==> src/rtl/fan_ctrl_pkg.sv <==
// -----------------------------------------------------------------------------
// fan_ctrl_pkg
// Shared definitions for the fan tacho meter: default gate/debounce/stall
// parameters, the measurement FSM state encoding and small saturating
// arithmetic helpers used by the counters.
// -----------------------------------------------------------------------------
package fan_ctrl_pkg;

    // Gate window length minus one, in clk cycles (10 ms at 10 MHz).
    localparam logic [16:0] GATE_DIV_DEF        = 17'd99_999;
    // Consecutive stable synchronized samples needed to accept a level change.
    localparam logic [3:0]  DEBOUNCE_CYCLES_DEF = 4'd15;
    // Consecutive zero-count windows before the fan is declared stalled.
    localparam logic [2:0]  STALL_GATES_DEF     = 3'd4;

    typedef enum logic [0:0] {
        ST_DISABLED = 1'b0,
        ST_MEASURE  = 1'b1
    } meter_state_e;

    // Add one to an 8-bit count when inc is set, holding at 255.
    function automatic logic [7:0] sat_add8(input logic [7:0] value, input logic inc);
        logic [7:0] result;
        if (inc && (value != 8'd255)) begin
            result = value + 8'd1;
        end else begin
            result = value;
        end
        return result;
    endfunction

    // Increment a 3-bit count, holding at limit.
    function automatic logic [2:0] sat_inc3(input logic [2:0] value, input logic [2:0] limit);
        logic [2:0] result;
        if (value >= limit) begin
            result = limit;
        end else begin
            result = value + 3'd1;
        end
        return result;
    endfunction

endpackage

==> src/rtl/fan_tacho_meter_if.sv <==
// -----------------------------------------------------------------------------
// fan_tacho_meter_if
// Measurement result bus between the tacho meter core and its consumer
// (the fan controller).
//   ena   : measurement enable, driven by the consumer
//   speed : pulses counted in the last completed window (saturated at 255)
//   valid : one-cycle strobe marking a new speed value
//   stall : fan-stalled flag, updated together with valid
// master = meter side (produces results), slave = controller side.
// -----------------------------------------------------------------------------
interface fan_tacho_meter_if;
    logic       ena;
    logic [7:0] speed;
    logic       valid;
    logic       stall;

    modport master (
        input  ena,
        output speed,
        output valid,
        output stall
    );

    modport slave (
        output ena,
        input  speed,
        input  valid,
        input  stall
    );
endinterface

==> src/rtl/fan_tacho_meter_core.sv <==
// -----------------------------------------------------------------------------
// fan_tacho_meter_core
// Gate-window pulse counter with stall detection and enable FSM.
//   clk    : system clock
//   rst_n  : asynchronous active-low reset
//   rise_i : one-cycle count pulse from the tacho conditioner
//   bus    : result bus (master side): ena in; speed, valid, stall out
// A window is GATE_DIV+1 cycles long; in its last cycle (gate-end) the count,
// including a pulse arriving in that very cycle, is published one clk later.
// -----------------------------------------------------------------------------
module fan_tacho_meter_core
    import fan_ctrl_pkg::*;
#(
    parameter logic [16:0] GATE_DIV    = GATE_DIV_DEF,
    parameter logic [2:0]  STALL_GATES = STALL_GATES_DEF
) (
    input  logic                      clk,
    input  logic                      rst_n,
    input  logic                      rise_i,
    fan_tacho_meter_if.master         bus
);

    meter_state_e r_state;
    logic [16:0]  r_gate_cnt;
    logic [7:0]   r_pulse_cnt;
    logic [2:0]   r_zero_cnt;
    logic [7:0]   r_speed;
    logic         r_valid;
    logic         r_stall;

    logic         w_gate_end;
    logic [7:0]   w_win_count;
    logic [2:0]   w_zero_next;

    // Closing-window values: count including a same-cycle pulse, next zero run
    always_comb begin
        w_gate_end  = (r_gate_cnt == GATE_DIV);
        w_win_count = sat_add8(r_pulse_cnt, rise_i);
        if (w_win_count == 8'd0) begin
            w_zero_next = sat_inc3(r_zero_cnt, STALL_GATES);
        end else begin
            w_zero_next = 3'd0;
        end
    end

    // Measurement FSM with gate, pulse and zero-window counters and outputs
    always_ff @(posedge clk or negedge rst_n) begin
        if (!rst_n) begin
            r_state     <= ST_DISABLED;
            r_gate_cnt  <= 17'd0;
            r_pulse_cnt <= 8'd0;
            r_zero_cnt  <= 3'd0;
            r_speed     <= 8'd0;
            r_valid     <= 1'b0;
            r_stall     <= 1'b0;
        end else begin
            case (r_state)
                ST_DISABLED: begin
                    // Counters parked at 0 so re-entry starts a fresh window;
                    // speed and stall keep the last published result.
                    r_gate_cnt  <= 17'd0;
                    r_pulse_cnt <= 8'd0;
                    r_zero_cnt  <= 3'd0;
                    r_valid     <= 1'b0;
                    if (bus.ena) begin
                        r_state <= ST_MEASURE;
                    end else begin
                        r_state <= ST_DISABLED;
                    end
                end
                ST_MEASURE: begin
                    if (!bus.ena) begin
                        r_state     <= ST_DISABLED;
                        r_gate_cnt  <= 17'd0;
                        r_pulse_cnt <= 8'd0;
                        r_zero_cnt  <= 3'd0;
                        r_valid     <= 1'b0;
                    end else if (w_gate_end) begin
                        // A pulse coinciding with gate end belongs to the
                        // closing window; the new window starts from zero.
                        r_gate_cnt  <= 17'd0;
                        r_pulse_cnt <= 8'd0;
                        r_speed     <= w_win_count;
                        r_valid     <= 1'b1;
                        r_zero_cnt  <= w_zero_next;
                        r_stall     <= (w_zero_next == STALL_GATES);
                    end else begin
                        r_gate_cnt  <= r_gate_cnt + 17'd1;
                        r_pulse_cnt <= sat_add8(r_pulse_cnt, rise_i);
                        r_valid     <= 1'b0;
                    end
                end
                default: begin
                    r_state     <= ST_DISABLED;
                    r_gate_cnt  <= 17'd0;
                    r_pulse_cnt <= 8'd0;
                    r_zero_cnt  <= 3'd0;
                    r_valid     <= 1'b0;
                end
            endcase
        end
    end

    assign bus.speed = r_speed;
    assign bus.valid = r_valid;
    assign bus.stall = r_stall;

endmodule

==> src/rtl/tacho_debounce.sv <==
// -----------------------------------------------------------------------------
// tacho_debounce
// Conditions the raw open-collector tacho input: 2-flop synchronizer, a
// stability filter and a rising-edge detector on the filtered level.
//   clk     : system clock
//   rst_n   : asynchronous active-low reset
//   tacho_i : raw tacho pulse, asynchronous to clk
//   rise_o  : one-cycle pulse per accepted rising edge of the filtered level
// -----------------------------------------------------------------------------
module tacho_debounce
    import fan_ctrl_pkg::*;
#(
    parameter logic [3:0] DEBOUNCE_CYCLES = DEBOUNCE_CYCLES_DEF
) (
    input  logic clk,
    input  logic rst_n,
    input  logic tacho_i,
    output logic rise_o
);

    logic       r_sync1;
    logic       r_sync2;
    logic       r_level;
    logic       r_rise;
    logic [3:0] r_stab_cnt;

    logic       w_differs;
    logic       w_accept;
    logic [4:0] w_stab_next;

    // Accept a new level on the differing sample that completes the stable run;
    // a threshold of 0 behaves like 1 (accept on the first differing sample).
    always_comb begin
        w_differs   = r_sync2 ^ r_level;
        w_stab_next = {1'b0, r_stab_cnt} + 5'd1;
        if (w_differs && (w_stab_next >= {1'b0, DEBOUNCE_CYCLES})) begin
            w_accept = 1'b1;
        end else begin
            w_accept = 1'b0;
        end
    end

    // Two-flop synchronizer for the asynchronous tacho input
    always_ff @(posedge clk or negedge rst_n) begin
        if (!rst_n) begin
            r_sync1 <= 1'b0;
            r_sync2 <= 1'b0;
        end else begin
            r_sync1 <= tacho_i;
            r_sync2 <= r_sync1;
        end
    end

    // Stability counter, filtered level and registered rising-edge pulse
    always_ff @(posedge clk or negedge rst_n) begin
        if (!rst_n) begin
            r_level    <= 1'b0;
            r_stab_cnt <= 4'd0;
            r_rise     <= 1'b0;
        end else if (w_accept) begin
            r_level    <= r_sync2;
            r_stab_cnt <= 4'd0;
            // The level flips to r_sync2, so a new level of 1 is a rising edge.
            r_rise     <= r_sync2;
        end else if (w_differs) begin
            r_stab_cnt <= w_stab_next[3:0];
            r_rise     <= 1'b0;
        end else begin
            // Any sample agreeing with the filtered level restarts the run.
            r_stab_cnt <= 4'd0;
            r_rise     <= 1'b0;
        end
    end

    assign rise_o = r_rise;

endmodule

==> src/rtl/fan_tacho_meter.sv <==
// -----------------------------------------------------------------------------
// fan_tacho_meter
// Fan tachometer: counts debounced tacho rising edges per gate window and
// reports the count, a new-value strobe and a stall flag.
//   clk     : system clock
//   rst_n   : asynchronous active-low reset
//   ena     : measurement enable
//   tacho_i : raw open-collector tacho pulse, asynchronous to clk
//   speed_o : pulses in the last completed window, saturated at 255
//   valid_o : one-cycle strobe marking a new speed_o value
//   stall_o : fan-stalled flag (STALL_GATES consecutive zero windows)
// -----------------------------------------------------------------------------
module fan_tacho_meter
    import fan_ctrl_pkg::*;
#(
    parameter logic [16:0] GATE_DIV        = GATE_DIV_DEF,
    parameter logic [3:0]  DEBOUNCE_CYCLES = DEBOUNCE_CYCLES_DEF,
    parameter logic [2:0]  STALL_GATES     = STALL_GATES_DEF
) (
    input  logic       clk,
    input  logic       rst_n,
    input  logic       ena,
    input  logic       tacho_i,
    output logic [7:0] speed_o,
    output logic       valid_o,
    output logic       stall_o
);

    logic w_rise;

    fan_tacho_meter_if u_bus ();

    tacho_debounce #(
        .DEBOUNCE_CYCLES (DEBOUNCE_CYCLES)
    ) u_debounce (
        .clk     (clk),
        .rst_n   (rst_n),
        .tacho_i (tacho_i),
        .rise_o  (w_rise)
    );

    fan_tacho_meter_core #(
        .GATE_DIV    (GATE_DIV),
        .STALL_GATES (STALL_GATES)
    ) u_core (
        .clk    (clk),
        .rst_n  (rst_n),
        .rise_i (w_rise),
        .bus    (u_bus.master)
    );

    assign u_bus.ena = ena;
    assign speed_o   = u_bus.speed;
    assign valid_o   = u_bus.valid;
    assign stall_o   = u_bus.stall;

endmodule

==> config.mk <==
export PLATFORM = asap7
export DESIGN_NAME = fan_tacho_meter
export DESIGN_NICKNAME = d
export VERILOG_FILES = /design/src/rtl/fan_ctrl_pkg.sv /design/src/rtl/fan_tacho_meter_if.sv /design/src/rtl/fan_tacho_meter_core.sv /design/src/rtl/tacho_debounce.sv /design/src/rtl/fan_tacho_meter.sv
export SDC_FILE = /design/constraint.sdc
export NUM_CORES = 1
export LEC_CHECK = 0
export ABC_CLOCK_PERIOD_IN_PS = 310
export CORE_AREA = 1 1 9.8 10
export CORNER = BC
export DETAILED_ROUTE_END_ITERATION = 12
export DIE_AREA = 0 0 10.8 11
export DONT_BUFFER_PORTS = 1
export GPL_TIMING_DRIVEN = 0
export HOLD_SLACK_MARGIN = 2.0
export REMOVE_ABC_BUFFERS = 1
export SYNTH_ARGS = -nofsm -noshare
export SYNTH_HDL_FRONTEND = slang
export SYNTH_SLANG_ARGS = --single-unit
==> constraint.sdc <==
# times in ps, capacitances in fF
create_clock -name clk -period 310 [get_ports clk]
set_input_delay 46.5 -clock clk [delete_from_list [all_inputs] [get_ports clk]]
set_output_delay 46.5 -clock clk [all_outputs]
set_load 2 [all_outputs]
# After elaboration in Yosys (flattened, before gate mapping)
# Cells that the tools add are included.
[classes]
n_addsub = 4
n_lt_le_gt_ge = 2
eq_ne = 4
mux = 20
bitwise_logic = 2
n_reduce_logical = 4
[op_table]
columns = ["op", "n"]
rows = [
  ["two-way mux 17 bit", 2],
  ["case mux 17 bit (2 select lines)", 1],
  ["two-way mux 8 bit", 3],
  ["adder 17 x 1 -> 17 bit, second input constant", 1],
  ["== test 17 bit, second input constant", 1],
  ["case mux 8 bit (2 select lines)", 1],
  ["two-way mux 3 bit", 4],
  ["adder 8 x 1 -> 8 bit, second input constant", 1],
  ["logical NOT 8 bit", 1],
  ["two-way mux 4 bit", 2],
  ["inequality test 8 bit, second input constant", 1],
  ["case mux 3 bit (2 select lines)", 1],
  ["adder 4 x 1 -> 5 bit, second input constant", 1],
  [">= comparator 5 x 4 -> 1 bit, second input constant", 1],
  ["two-way mux 1 bit", 5],
  ["adder 3 x 1 -> 3 bit, second input constant", 1],
  ["== test 3 bit, second input constant", 1],
  [">= comparator 3 bit, second input constant", 1],
  ["inequality test 3 bit, second input constant", 1],
  ["AND reduction 3 bit", 1],
  ["logical AND 1 bit", 2],
  ["case mux 1 bit (2 select lines)", 1],
  ["inverter 1 bit", 1],
  ["XOR 1 bit", 1],
]
[word_totals]
regBits = 47
input_bits = 4
output_inout_bits = 10
wordCells = 48

# Depth between registers and ports, before layout
# Gate-level depths: netlist of run 1.
[logic_depth]
word_depth = 8
ltp_mapped = 7
depth_no_buf = 6

# Hierarchy
# Synthesis of run 1 repeated with hierarchy kept, for this count alone.
[unflattened]
hier_cells = 222
hier_area_um2 = 33.199
[by_module_without_submodules]
columns = ["mod", "instances", "cells_per_inst", "area_per_inst_um2", "seq_area_each_um2"]
rows = [
  ["fan_tacho_meter_core", 1, 190, 28.169, 14.784],
  ["tacho_debounce", 1, 32, 5.030, 3.033],
]

# Worst setup path after synthesis of run 1
# Ideal clock, no wire load.
[synth_timing]
path_type = "reg-to-reg"
start = "register u_core.r_gate_cnt[1]"
end = "register u_core.r_gate_cnt[16]"
setup_ps = 14.6
arrival_ps = 210.1
t_required_ps = 295.4
path_slack_ps = 85.3
stages_incl_launch_ff = 7
n_path_buf = 1
synth_period_minus_slack_ps = 224.7
path_cell_list = "DFFASRHQNx1 OR5x1 BUFx3 OR3x1 OR5x1 XOR2x2 AND2x2"
[synth_between]
elab_chain_len = 4
word_cells_on_any_way = 5
classes_between = "add/sub: 1; eq/ne: 1; mux: 3"
[synth_lines]
columns = ["item", "line", "source"]
rows = [
  ["start: declaration", "fan_tacho_meter_core.sv:24", "logic [16:0] r_gate_cnt;"],
  ["start signal: assignment", "fan_tacho_meter_core.sv:88", "r_gate_cnt <= r_gate_cnt + 17'd1;"],
  ["adder 17 x 1 -> 17 bit / == test 17 bit (equally long branches)", "fan_tacho_meter_core.sv:88, fan_tacho_meter_core.sv:37", ""],
  ["two-way mux 17 bit *", "fan_tacho_meter_core.sv:78", "end else if (w_gate_end) begin"],
  ["two-way mux 17 bit *", "fan_tacho_meter_core.sv:72", "if (!bus.ena) begin"],
  ["case mux 17 bit (2 select lines) *", "fan_tacho_meter_core.sv:57", "case (r_state)"],
]
# Mark *: on every way between the ends. The rest lies on a longest branch, timed or not.
# A chain may end at the register's enable or synchronous reset.

# Worst setup path in the final report of run 1
[layout_timing]
start = "register u_core.r_gate_cnt[1]"
end = "register u_core.r_speed[4], in the netlist u_core.bus.speed[4]"
[layout_between]
elab_chain_len = 2
[layout_lines]
columns = ["item", "line", "source"]
rows = [
  ["== test 17 bit", "fan_tacho_meter_core.sv:37", "w_gate_end = (r_gate_cnt == GATE_DIV);"],
  ["AND reduction 3 bit (no line)", "--", ""],
  ["end signal: assignment", "fan_tacho_meter_core.sv:83", "r_speed <= w_win_count;"],
  ["end: declaration", "fan_tacho_meter_core.sv:27", "logic [7:0] r_speed;"],
]
# No other way between the ends.

==> key figures, run 1 <==
Worst setup path
  – Worst Setup SP: u_core.r_gate_cnt[1]$_DFF_PN0_
  – Reg-to-reg endpoint: u_core.bus.speed[4]$_DFFE_PN0P_
  – CP endpoint kind: flop
  – Worst R2R Setup Slack: around 58 ps
  – Type of origin of the critical path: flop
  – Worst Path Max Fanout: 13
  – Crit Path Category: reg2reg
  – CP arrival: ~280 ps
  – Worst r2r src: u_core.r_gate_cnt[1]$_DFF_PN0_
  – WP data required: between 300 and 400 ps
  – Cell depth of the worst flop-to-flop path: 6

STA
  – Skew final: a little under 5 ps
  – Fmax: just under 4 GHz
  – Fin. Hold Viols: 0
  – Slew headroom: 0.5394
  – Post-layout min period: 252.4 ps
  – Total negative slack: 0 ps
  – Worst-Margin Slew: 147.4 ps
  – Final slew viol count: 0
  – Final setup fails: 0
  – Fin crit share: 0.8143
  – RSZ-0062 raised after global routing: no

Worst hold path
  – Hold crit path type: in2reg
  – Hold Path End: u_debounce.r_sync1$_DFF_PN0_
  – Min-delay src: tacho_i
  – Hold depth: 2

CTS
  – Clock buffer depth: 2
  – Num CTS Buffers: 5
  – Resized cells post-CTS: 0
  – Clock transition at path regs: ~32 ps
  – CTS tree: built
  – H-tree levels: 2
  – Root Buffer: BUFx2
  – Clock Latency Late Sink: 42 ps
  – Clock sink count: 47

Synth
  – Unique masters post-synth: 31
  – Post-Syn Area: ~35 sq um
  – Mapped Cells: 225
  – Top cell type's share of synthesized area: 0.5158
  – Flops & latches, synth: 47
  – Sequential fraction of the synthesis area: 0.5158
  – Mapped Avg Cell Area: ~0.15 sq um
  – Synthesis Warnings: 1
  – Top cells by area, synth: DFFASRHQNx1 (52%), AND2x2 (6.8%), AND3x1 (3.8%)
  – Area leader, netlist: DFFASRHQNx1

Global routing
  – Gr ovfl total: 0
  – Total track usage: 0.05664
  – First-pass GRT wire length: about 860 um
  – Largest net degree at the start of global routing: between 40 and 50
  – Number of global-route vias before repair: 1,917

Floorplanning
  – Starting density of the core: 0.4431
  – Core area: ~78 sq um
  – Die Span Y: 11 um
  – Die footprint: about 120 sq um
  – Ports: 14
  – Row cnt: 33
  – DIE WIDTH: roughly 11 um

Routing
  – WL M3: 261 um
  – M4 wire length: 35 um
  – 1st-iter DRT viols: 93
  – M2 wire length: 200 um
  – WL per Instance: ~1.5 um
  – DRC Markers: 0
  – Via count: slightly above 2,000
  – Vias per inst: between 6 and 7
  – First-pass detailed-route iteration total: 2
  – Final ANT Viol Nets: 0
  – Post-Route WL: slightly above 500 um

Placement
  – Post-DP HPWL: between 300 and 400 um
  – Port bufs: 0
  – GP Congestion: between 0.5 and 0.6

Layout
  – Fin nets: 277
  – N_diodes: 0
  – Area growth from synthesis to layout: 11.99%
  – Share of layout cells above drive strength 1: 0.2372
  – Commonest non-fill, non-tap cells in the layout: DFFASRHQNx1 (47), TIEHIx1 (47), AND2x2 (27), INVx1 (24)

Power
  – Final Total Pwr: approximately 0.00029 W
  – Power per cell area: between 7000 and 8000 nW/um^2
  – Peak supply drop: roughly 2400 uV
  – Pleak: ~16 nW

Outcome
  – Status: finished clean

Flow run
  – Max Cap Viol: 0
==> critical path, stage by stage, from the launching register on <==
cell	delay, ps
DFFASRHQNx1	56
OR5x1	59
OR4x1	34
OR2x2	30
INVx2	24
AND2x2	20
AO21x1	11
==> worst max-delay path by stage <==
| stage | end | slack [ps] | cells past startpoint |
|---|---|---|---|
| 6_report | u_core.bus.speed[4]$_DFFE_PN0P_ | 58 | 6 |
| 3_3_place_gp | u_core.bus.stall$_DFFE_PN0P_ | 62 | 5 |
| 3_5_place_dp | u_core.bus.stall$_DFFE_PN0P_ | 62 | 5 |
| 4_1_cts | u_core.bus.stall$_DFFE_PN0P_ | 56 | 5 |
| 5_1_grt | u_core.bus.speed[4]$_DFFE_PN0P_ | 48 | 6 |
| 2_1_floorplan | u_core.bus.stall$_DFFE_PN0P_ | 76 | 5 |
==> layer usage <==
| metal | global-route usage | up-vias | share of wire |
|---|---|---|---|
| M6 | 0 | 0 | 0 |
| M2 | 0.1235 | 1160 | 0.39 |
| M7 | 0 | - | 0 |
| M3 | 0.1174 | 80 | 0.51 |
| M5 | 0.01470 | 0 | 0.025 |
| M1 | - | 804 | - |
| M4 | 0.02102 | 15 | 0.069 |
==> synthesized netlist by cell type, drive strengths merged <==
library cell / count
DFFASRHQN: 47
AND2: 27
INV: 25
AND3: 15
NAND2: 15
OR3: 11
BUF: 10
OR4: 10
OAI21: 9
AO21: 8
OR5: 7
XOR2: 7
NOR2: 6
OR2: 5
OA21: 4
AOI21: 3
NOR3: 3
OA211: 3
AO22: 2
AOI22: 2
OAI22: 2
AO211: 1
AO221: 1
TIEHI: 1
XNOR2: 1
==> state kept, by name (all words and copies together) (netlist names) <==
name                   count
u_core.r_pulse_cnt         8
u_core.r_zero_cnt          3
u_core.bus.valid           1
u_core.r_gate_cnt         17
u_debounce.r_sync2         1
u_debounce.r_sync1         1
u_core.bus.stall           1
u_debounce.r_stab_cnt      4
u_debounce.r_level         1
u_debounce.rise_o          1
u_core.r_state             1
u_core.bus.speed           8
==> where the power goes <==
group / switching, W / leakage, nW / internal (W) / total, W
clock: 0.0000776 / 0.576 / 0.0000489 / 0.000126
combinational: 0.0000150 / 11.0 / 0.00000629 / 0.0000213
sequential: 0.00000351 / 4.80 / 0.000135 / 0.000139
total: 0.0000961 / 16.4 / 0.000190 / 0.000286
==> cell families (layout without fill, tap and decap cells) <==
| group | count (synthesis) | after routing | share of synthesized area |
|---|---|---|---|
| buf+inv | 35 | 38 | 0.05910 |
| xor+xnor | 8 | 8 | 0.03715 |
| other cells | 1 | 47 | 0.001266 |
| simple gates | 99 | 99 | 0.2676 |
| compound gates | 35 | 35 | 0.1190 |
| flops | 47 | 47 | 0.5158 |
==> metrics by stage <==
step	instance area [sq um]	instances	hold slack, ps	utilization	setup slack [ps]
after floorplan	35.62	261	29.60	-	75.92
after global placement	37.54	327	30.49	0.4817	61.57
after detailed placement	37.54	327	30.38	0.4817	61.89
after CTS	38.68	340	11.04	0.4963	56.18
after global routing	38.68	340	9.641	0.4963	48.09
final	38.68	340	11.77	0.4963	57.57
==> repair_timing <==
item	in CTS	in global routing
hold buffers	5	0
endpoints found under the hold margin	49	0
setup buffers	0	0
==> area by class of cell <==
class	count	area, sq um
tie	47	2.056
sequential	47	17.82
multi-input combinational	142	14.64
timing repair buffer	5	0.3645
inverter	25	1.108
fill	419	39.26
clock inverter	2	0.1750
clock buffer	6	0.5978
tap	66	1.925
Power figures use the tool's default switching activity.
==> run 2: changes to the inputs <==
ABC_CLOCK_PERIOD_IN_PS = 220   (was 310)
clock period = 220 ps   (was 310 ps; I/O delays follow)
==> run 2 against run 1 <==
Against the previous run:
- sequential share of layout area down 2.0 points
- non-clock buffer count grew 18
- count of clock-buffer cells in the layout is the same
- die area unchanged
- global-route usage up 0.19 points
- design area increased by 4.5%
- utilization grew 2.2 points
- critical path depth down 1
- first-iteration DRC count shrank 18%
- largest cell class unchanged
- via count is 4.2% higher
- critical endpoint is now u_core.r_zero_cnt[1]$_DFFE_PN0P_
- sequential power up 40%
- sequential cell count is the same
==> key figures, run 2 (same netlist as run 1, synthesis figures left out) <==
Routing
  – WL per Instance: around 1.5 um
  – 1st-iter DRT viols: 76
  – First-pass detailed-route iteration total: 3
  – Via count: approximately 2,100
  – Post-Route WL: between 500 and 600 um
  – Vias per inst: 5.975
  – Final ANT Viol Nets: 0
  – DRC Markers: 0

Worst hold path
  – Hold depth: 3
  – Hold crit path type: in2reg

STA
  – RSZ-0062 raised after global routing: yes
  – Fin crit share: 0.9892
  – Skew final: between 5 and 6 ps
  – Final slew viol count: 0
  – Post-layout min period: about 220 ps
  – Worst-Margin Slew: approximately 150 ps
  – Fin. Hold Viols: 0
  – Final setup fails: 0
  – Slew headroom: 0.5267
  – Total negative slack: 0 ps
  – Fmax: approximately 4.6 GHz

Power
  – Peak supply drop: between 3000 and 4000 uV
  – Power per cell area: between 10,000 and 15,000 nW/um^2
  – Pleak: 19.34 nW

Placement
  – Port bufs: 0
  – Cells after DPL: between 300 and 400
  – Post-DP HPWL: between 300 and 400 um
  – GP Congestion: approximately 0.52

Floorplanning
  – Core area: around 78 sq um
  – DIE WIDTH: around 11 um
  – Ports: 14
  – Die footprint: between 100 and 150 sq um
  – Row cnt: 33
  – Starting density of the core: 0.4431
  – Die Span Y: roughly 11 um

Worst setup path
  – Worst Path Max Fanout: 6
  – Crit Path Category: reg2reg
  – Cell depth of the worst flop-to-flop path: 5
  – Type of origin of the critical path: flop
  – CP endpoint kind: flop
  – CP arrival: roughly 250 ps
  – WP data required: about 250 ps

Layout
  – FF/Latch Area: ~18 sq um
  – Fin nets: roughly 300
  – Largest register by flop count: u_core.r_gate_cnt
  – Multi-input gate area: 14.84 sq um
  – Area growth from synthesis to layout: 17.05%
  – N_diodes: 0
  – Max reg flops: 17
  – Final Non-Filler Cells: 359
  – Share of layout cells above drive strength 1: 0.2935
  – Commonest non-fill, non-tap cells in the layout: DFFASRHQNx1 (47), TIEHIx1 (47), AND2x2 (27), INVx1 (24), BUFx3 (16)
  – Layout fillers: 435

CTS
  – Clock transition at path regs: between 30 and 40 ps
  – Num CTS Buffers: 5
  – Clock Latency Late Sink: 43 ps
  – Root Buffer: BUFx2
  – Clock sink count: 47
  – H-tree levels: 2
  – Clock buffer depth: 2
  – CTS tree: built

Flow run
  – Max Cap Viol: 0

Global routing
  – First-pass GRT wire length: 901 um
  – Gr ovfl total: 0
  – Largest net degree at the start of global routing: between 40 and 50
  – Number of global-route vias before repair: between 2,000 and 2,500
  – Total track usage: 0.05852

Outcome
  – Status: finished clean
==> run 2: timing repair <==
action	in CTS	in global routing
endpoints found under the hold margin	49	0
cloned	0	1
hold buffers	7	0
resized for setup	3	0
setup buffers	13	3
setup endpoints to repair	28	6
pin swaps	2	7
==> run 2: metrics by stage <==
step | worst slack (ps) | total power [W] | instance area, sq um | hold WS, ps | utilization
final | 2.378 | 0.0004056 | 40.43 | 4.704 | 0.5187
after CTS | 2.025 | 0.0004111 | 40.08 | 2.831 | 0.5142
after global placement | -28.43 | 0.0002234 | 37.54 | 16.99 | 0.4817
after detailed placement | -28.11 | 0.0002235 | 37.54 | 16.88 | 0.4817
after floorplan | -14.08 | 0.0002218 | 35.62 | 16.10 | -
after global routing | -3.487 | 0.0004226 | 40.43 | 3.582 | 0.5187
==> run 2: cell type report <==
class,instances,area share
Sequential cell,47,0.4407
Clock buffer,6,0.01479
Timing Repair Buffer,23,0.04724
Tie cell,47,0.05085
Tap cell,66,0.04760
Inverter,25,0.02741
Multi-Input combinational cell,143,0.3671
Clock inverter,2,0.004327
==> run 2: power by group <==
group	switching (W)	leakage, nW	internal [W]
clock network	0.000110	0.576	0.0000689
logic	0.0000222	14.0	0.0000103
registers	0.00000430	4.80	0.000190
==> run 2: per-layer routing <==
metal	wire length (um)	part of all wire	track usage
M2	211	0.39	0.1248
M3	278	0.52	0.1247
M4	35	0.065	0.02067
M5	12	0.022	0.01470
M6	0	0	0
M7	0	0	0
==> run 2: worst max-delay path: stages, from the launching register on <==
cell	delay, ps
DFFASRHQNx1	48
OR5x2	43
OR4x1	34
OR2x6	24
OR5x1	41
AOI22x1	13
==> run 2: path summary, 6_finish.rpt <==
path	from	end	slack, ps
max	u_core.r_gate_cnt[4]$_DFF_PN0_	u_core.r_zero_cnt[1]$_DFFE_PN0P_	2
min	ena	u_core.r_gate_cnt[4]$_DFF_PN0_	5
max reg2reg	u_core.r_gate_cnt[4]$_DFF_PN0_	u_core.r_zero_cnt[1]$_DFFE_PN0P_	2
min reg2reg	u_debounce.r_sync1$_DFF_PN0_	u_debounce.r_sync2$_DFF_PN0_	31
max in group asynchronous	rst_n	u_core.r_gate_cnt[1]$_DFF_PN0_	172
min in group asynchronous	rst_n	u_core.r_pulse_cnt[1]$_DFF_PN0_	14
==> run 3: changes to the inputs <==
ABC_AREA = 1   (was unset)
CORE_AREA = 1 1 11.7 11.9   (was 1 1 9.8 10)
DIE_AREA = 0 0 12.7 12.9   (was 0 0 10.8 11)
TNS_END_PERCENT = 20   (was unset)
==> run 3 against run 2 <==
Against the previous run:
- routed wire length decreased by 2.4%
- count of clock-buffer cells in the layout rose by 2
- combinational power is 30% higher
- sequential share of layout area is 1.7 points lower
- die area grew 38%
- design area rose by 4.1%
- worst hold slack improved by 5.9 ps
- clock skew fell by 2.3 ps
- setup slack better by 6.3 ps
- sequential cell count is the same
- final cell count rose by 7.8%
- total power rose by 10%
- largest cell class unchanged
==> key figures, run 3 <==
Outcome
  – Status: finished clean

Worst setup path
  – Slowest CP cell: DFFASRHQNx1
  – CP endpoint kind: flop
  – Worst R2R Setup Slack: between 8 and 9 ps
  – Worst Path Max Fanout: 6
  – CP Cell Sequence: INVx1 -> NAND2x1 -> NOR2x2 -> INVx2 -> OR2x6 -> OR2x6 -> NAND2x2 -> BUFx3 -> AO21x2 -> NOR2x2
  – Type of origin of the critical path: flop
  – Crit Path Category: reg2reg
  – CP arrival: 241 ps
  – WP data required: about 250 ps
  – Critical path's largest stage delay: 51 ps

CTS
  – H-tree levels: 2
  – Clock buffer depth: 2
  – Clock transition at path regs: approximately 19 ps
  – Root Buffer: BUFx4
  – Num CTS Buffers: 5
  – Clock sink count: 47
  – Clock Latency Late Sink: around 43 ps
  – CTS tree: built

Placement
  – Port bufs: 0
  – Cells after DPL: ~370
  – GP Congestion: a little under 0.5
  – DP Area: roughly 40 sq um
  – Worst slack, placed: -1.896 ps
  – Post-DP HPWL: roughly 370 um

Layout
  – Largest register by flop count: u_core.r_gate_cnt
  – N_diodes: 0
  – Max reg flops: 17
  – Finished Cell Area: ~42 sq um
  – Fin nets: slightly above 300
  – Final Non-Filler Cells: 387
  – Area growth from synthesis to layout: 15.03%
  – Share of layout cells above drive strength 1: 0.2117
  – Commonest non-fill, non-tap cells in the layout: DFFASRHQNx1 (47), TIEHIx1 (47), INVx1 (37), NOR2x1 (33), NAND2x1 (28)

Global routing
  – Total track usage: 0.04219
  – Gr ovfl total: 0
  – Number of global-route vias before repair: ~2,000
  – Largest net degree at the start of global routing: 48
  – First-pass GRT wire length: between 900 and 1000 um

Routing
  – Vias per inst: approximately 5.4
  – Post-Route WL: around 530 um
  – Uppermost layer routed: M5
  – First-pass detailed-route iteration total: 3
  – Final ANT Viol Nets: 0
  – 1st-iter DRT viols: 40
  – WL per Instance: ~1.4 um
  – WL M3: about 260 um
  – M2 wire length: roughly 230 um
  – DRC Markers: 0
  – M4 wire length: about 26 um
  – Via count: 2,097

Power
  – Pleak: about 19 nW
  – Final Total Pwr: between 0.0004 and 0.0005 W
  – Peak supply drop: roughly 4300 uV
  – Power per cell area: approximately 11,000 nW/um^2

STA
  – RSZ-0062 raised after global routing: no
  – Post-layout min period: approximately 210 ps
  – Worst-Margin Slew: between 150 and 200 ps
  – Skew final: 2.914 ps
  – Fmax: about 4.7 GHz
  – Slew headroom: 0.4520
  – Fin crit share: 0.9607
  – Fin. Hold Viols: 0
  – Post-route setup slack: ~8.7 ps
  – Final setup fails: 0
  – Final slew viol count: 0

Floorplanning
  – Die footprint: 163.8 sq um
  – DIE WIDTH: 12.70 um
  – Die Span Y: between 10 and 15 um
  – Starting density of the core: 0.3184
  – Row cnt: 40
  – Ports: 14
  – Core area: approximately 110 sq um

Synth
  – Top post-synthesis cells by count: DFFASRHQNx1 (47), INVx1 (37), NOR2x1 (33)
  – Top cells by area, synth: DFFASRHQNx1 (49%), NOR2x1 (7.9%), NAND2x1 (7.2%)
  – Top cell type's share of synthesized area: 0.4870
  – Synthesis Warnings: 1
  – Unique masters post-synth: 31
  – Flops & latches, synth: between 40 and 50
  – Mapped Avg Cell Area: approximately 0.15 sq um
  – Main synth FF type: DFFASRHQNx1
  – Post-Syn Area: 36.58 sq um
  – Area leader, netlist: DFFASRHQNx1
  – Async SR Flop Fraction: 1.000
  – Top-count cell post-synth: DFFASRHQNx1
  – Mapped Cells: 247
  – Sequential fraction of the synthesis area: 0.4870

Flow run
  – Max Cap Viol: 0

Worst hold path
  – Hold crit path type: in2reg
==> run 3: power by group <==
| group | internal [W] | switching, W | leakage, nW |
|---|---|---|---|
| combinational | 0.0000122 | 0.0000299 | 13.2 |
| clock | 0.0000969 | 0.000101 | 0.696 |
| sequential | 0.000203 | 0.00000397 | 4.94 |
| total | 0.000312 | 0.000134 | 18.8 |
==> run 3: per-stage QoR <==
| stage | setup TNS (ps) | hold WS [ps] | utilization |
|---|---|---|---|
| after floorplan | 0 | 16.10 | - |
| after global placement | -1.575 | 17.41 | 0.3503 |
| after detailed placement | -1.896 | 17.21 | 0.3503 |
| after CTS | 0 | 9.570 | 0.3652 |
| after global routing | 0 | 8.786 | 0.3662 |
| final | 0 | 10.61 | 0.3662 |
==> run 3: routing by layer <==
| metal | GRT usage | vias to the layer above |
|---|---|---|
| M1 | - | 835 |
| M2 | 0.09871 | 1205 |
| M3 | 0.08302 | 47 |
| M4 | 0.01491 | 10 |
| M5 | 0.009844 | 0 |
| M6 | 0 | 0 |
| M7 | 0 | - |
==> run 3: worst paths after layout <==
| kind | start | to | depth (start not counted) |
|---|---|---|---|
| worst max register to register | u_core.r_gate_cnt[2]$_DFF_PN0_ | u_core.r_gate_cnt[12]$_DFF_PN0_ | 10 |
| min in group asynchronous | rst_n | u_core.bus.speed[1]$_DFFE_PN0P_ | 1 |
| worst max-delay path | u_core.r_gate_cnt[2]$_DFF_PN0_ | u_core.r_gate_cnt[12]$_DFF_PN0_ | 10 |
| worst min-delay path | tacho_i | u_debounce.r_sync1$_DFF_PN0_ | 3 |
| max in group asynchronous | rst_n | u_core.r_gate_cnt[14]$_DFF_PN0_ | 1 |
| worst min register to register | u_debounce.r_sync1$_DFF_PN0_ | u_debounce.r_sync2$_DFF_PN0_ | 1 |
==> run 3: timing repair <==
action / 4_1_cts / 5_1_grt
resized for setup: 0 / 2
cloned: 0 / 0
endpoints found under the hold margin: 49 / 0
setup buffers: 3 / 0
pin swaps: 1 / 0
hold buffers: 7 / 0
endpoints found under the setup margin: 1 / 7
==> run 3: cell families after synthesis <==
family | Yosys count | synth area share
AND/OR/NAND/NOR | 116 | 0.3193
other | 1 | 0.001196
buffers and inverters | 44 | 0.06855
AO/OA/AOI/OAI | 35 | 0.1064
XOR/XNOR | 4 | 0.01754
flip-flops | 47 | 0.4870
==> run 3: cell type report <==
type                    instances  area [sq um]
clock buffers                   8        0.8894
multi-input cells             155         16.33
fillers                       561         72.81
well taps                      80         2.333
flip-flops and latches         47         17.82
tie cells                      47         2.056
inverters                      40         1.823
repair buffers                 10        0.8311
==> run 3: worst max-delay path, delay by kind of cell (launching register included) <==
family / cells / cell delay (ps)
simple gates: 6 / 80
flops: 1 / 51
buf+inv: 3 / 41
compound gates: 1 / 22
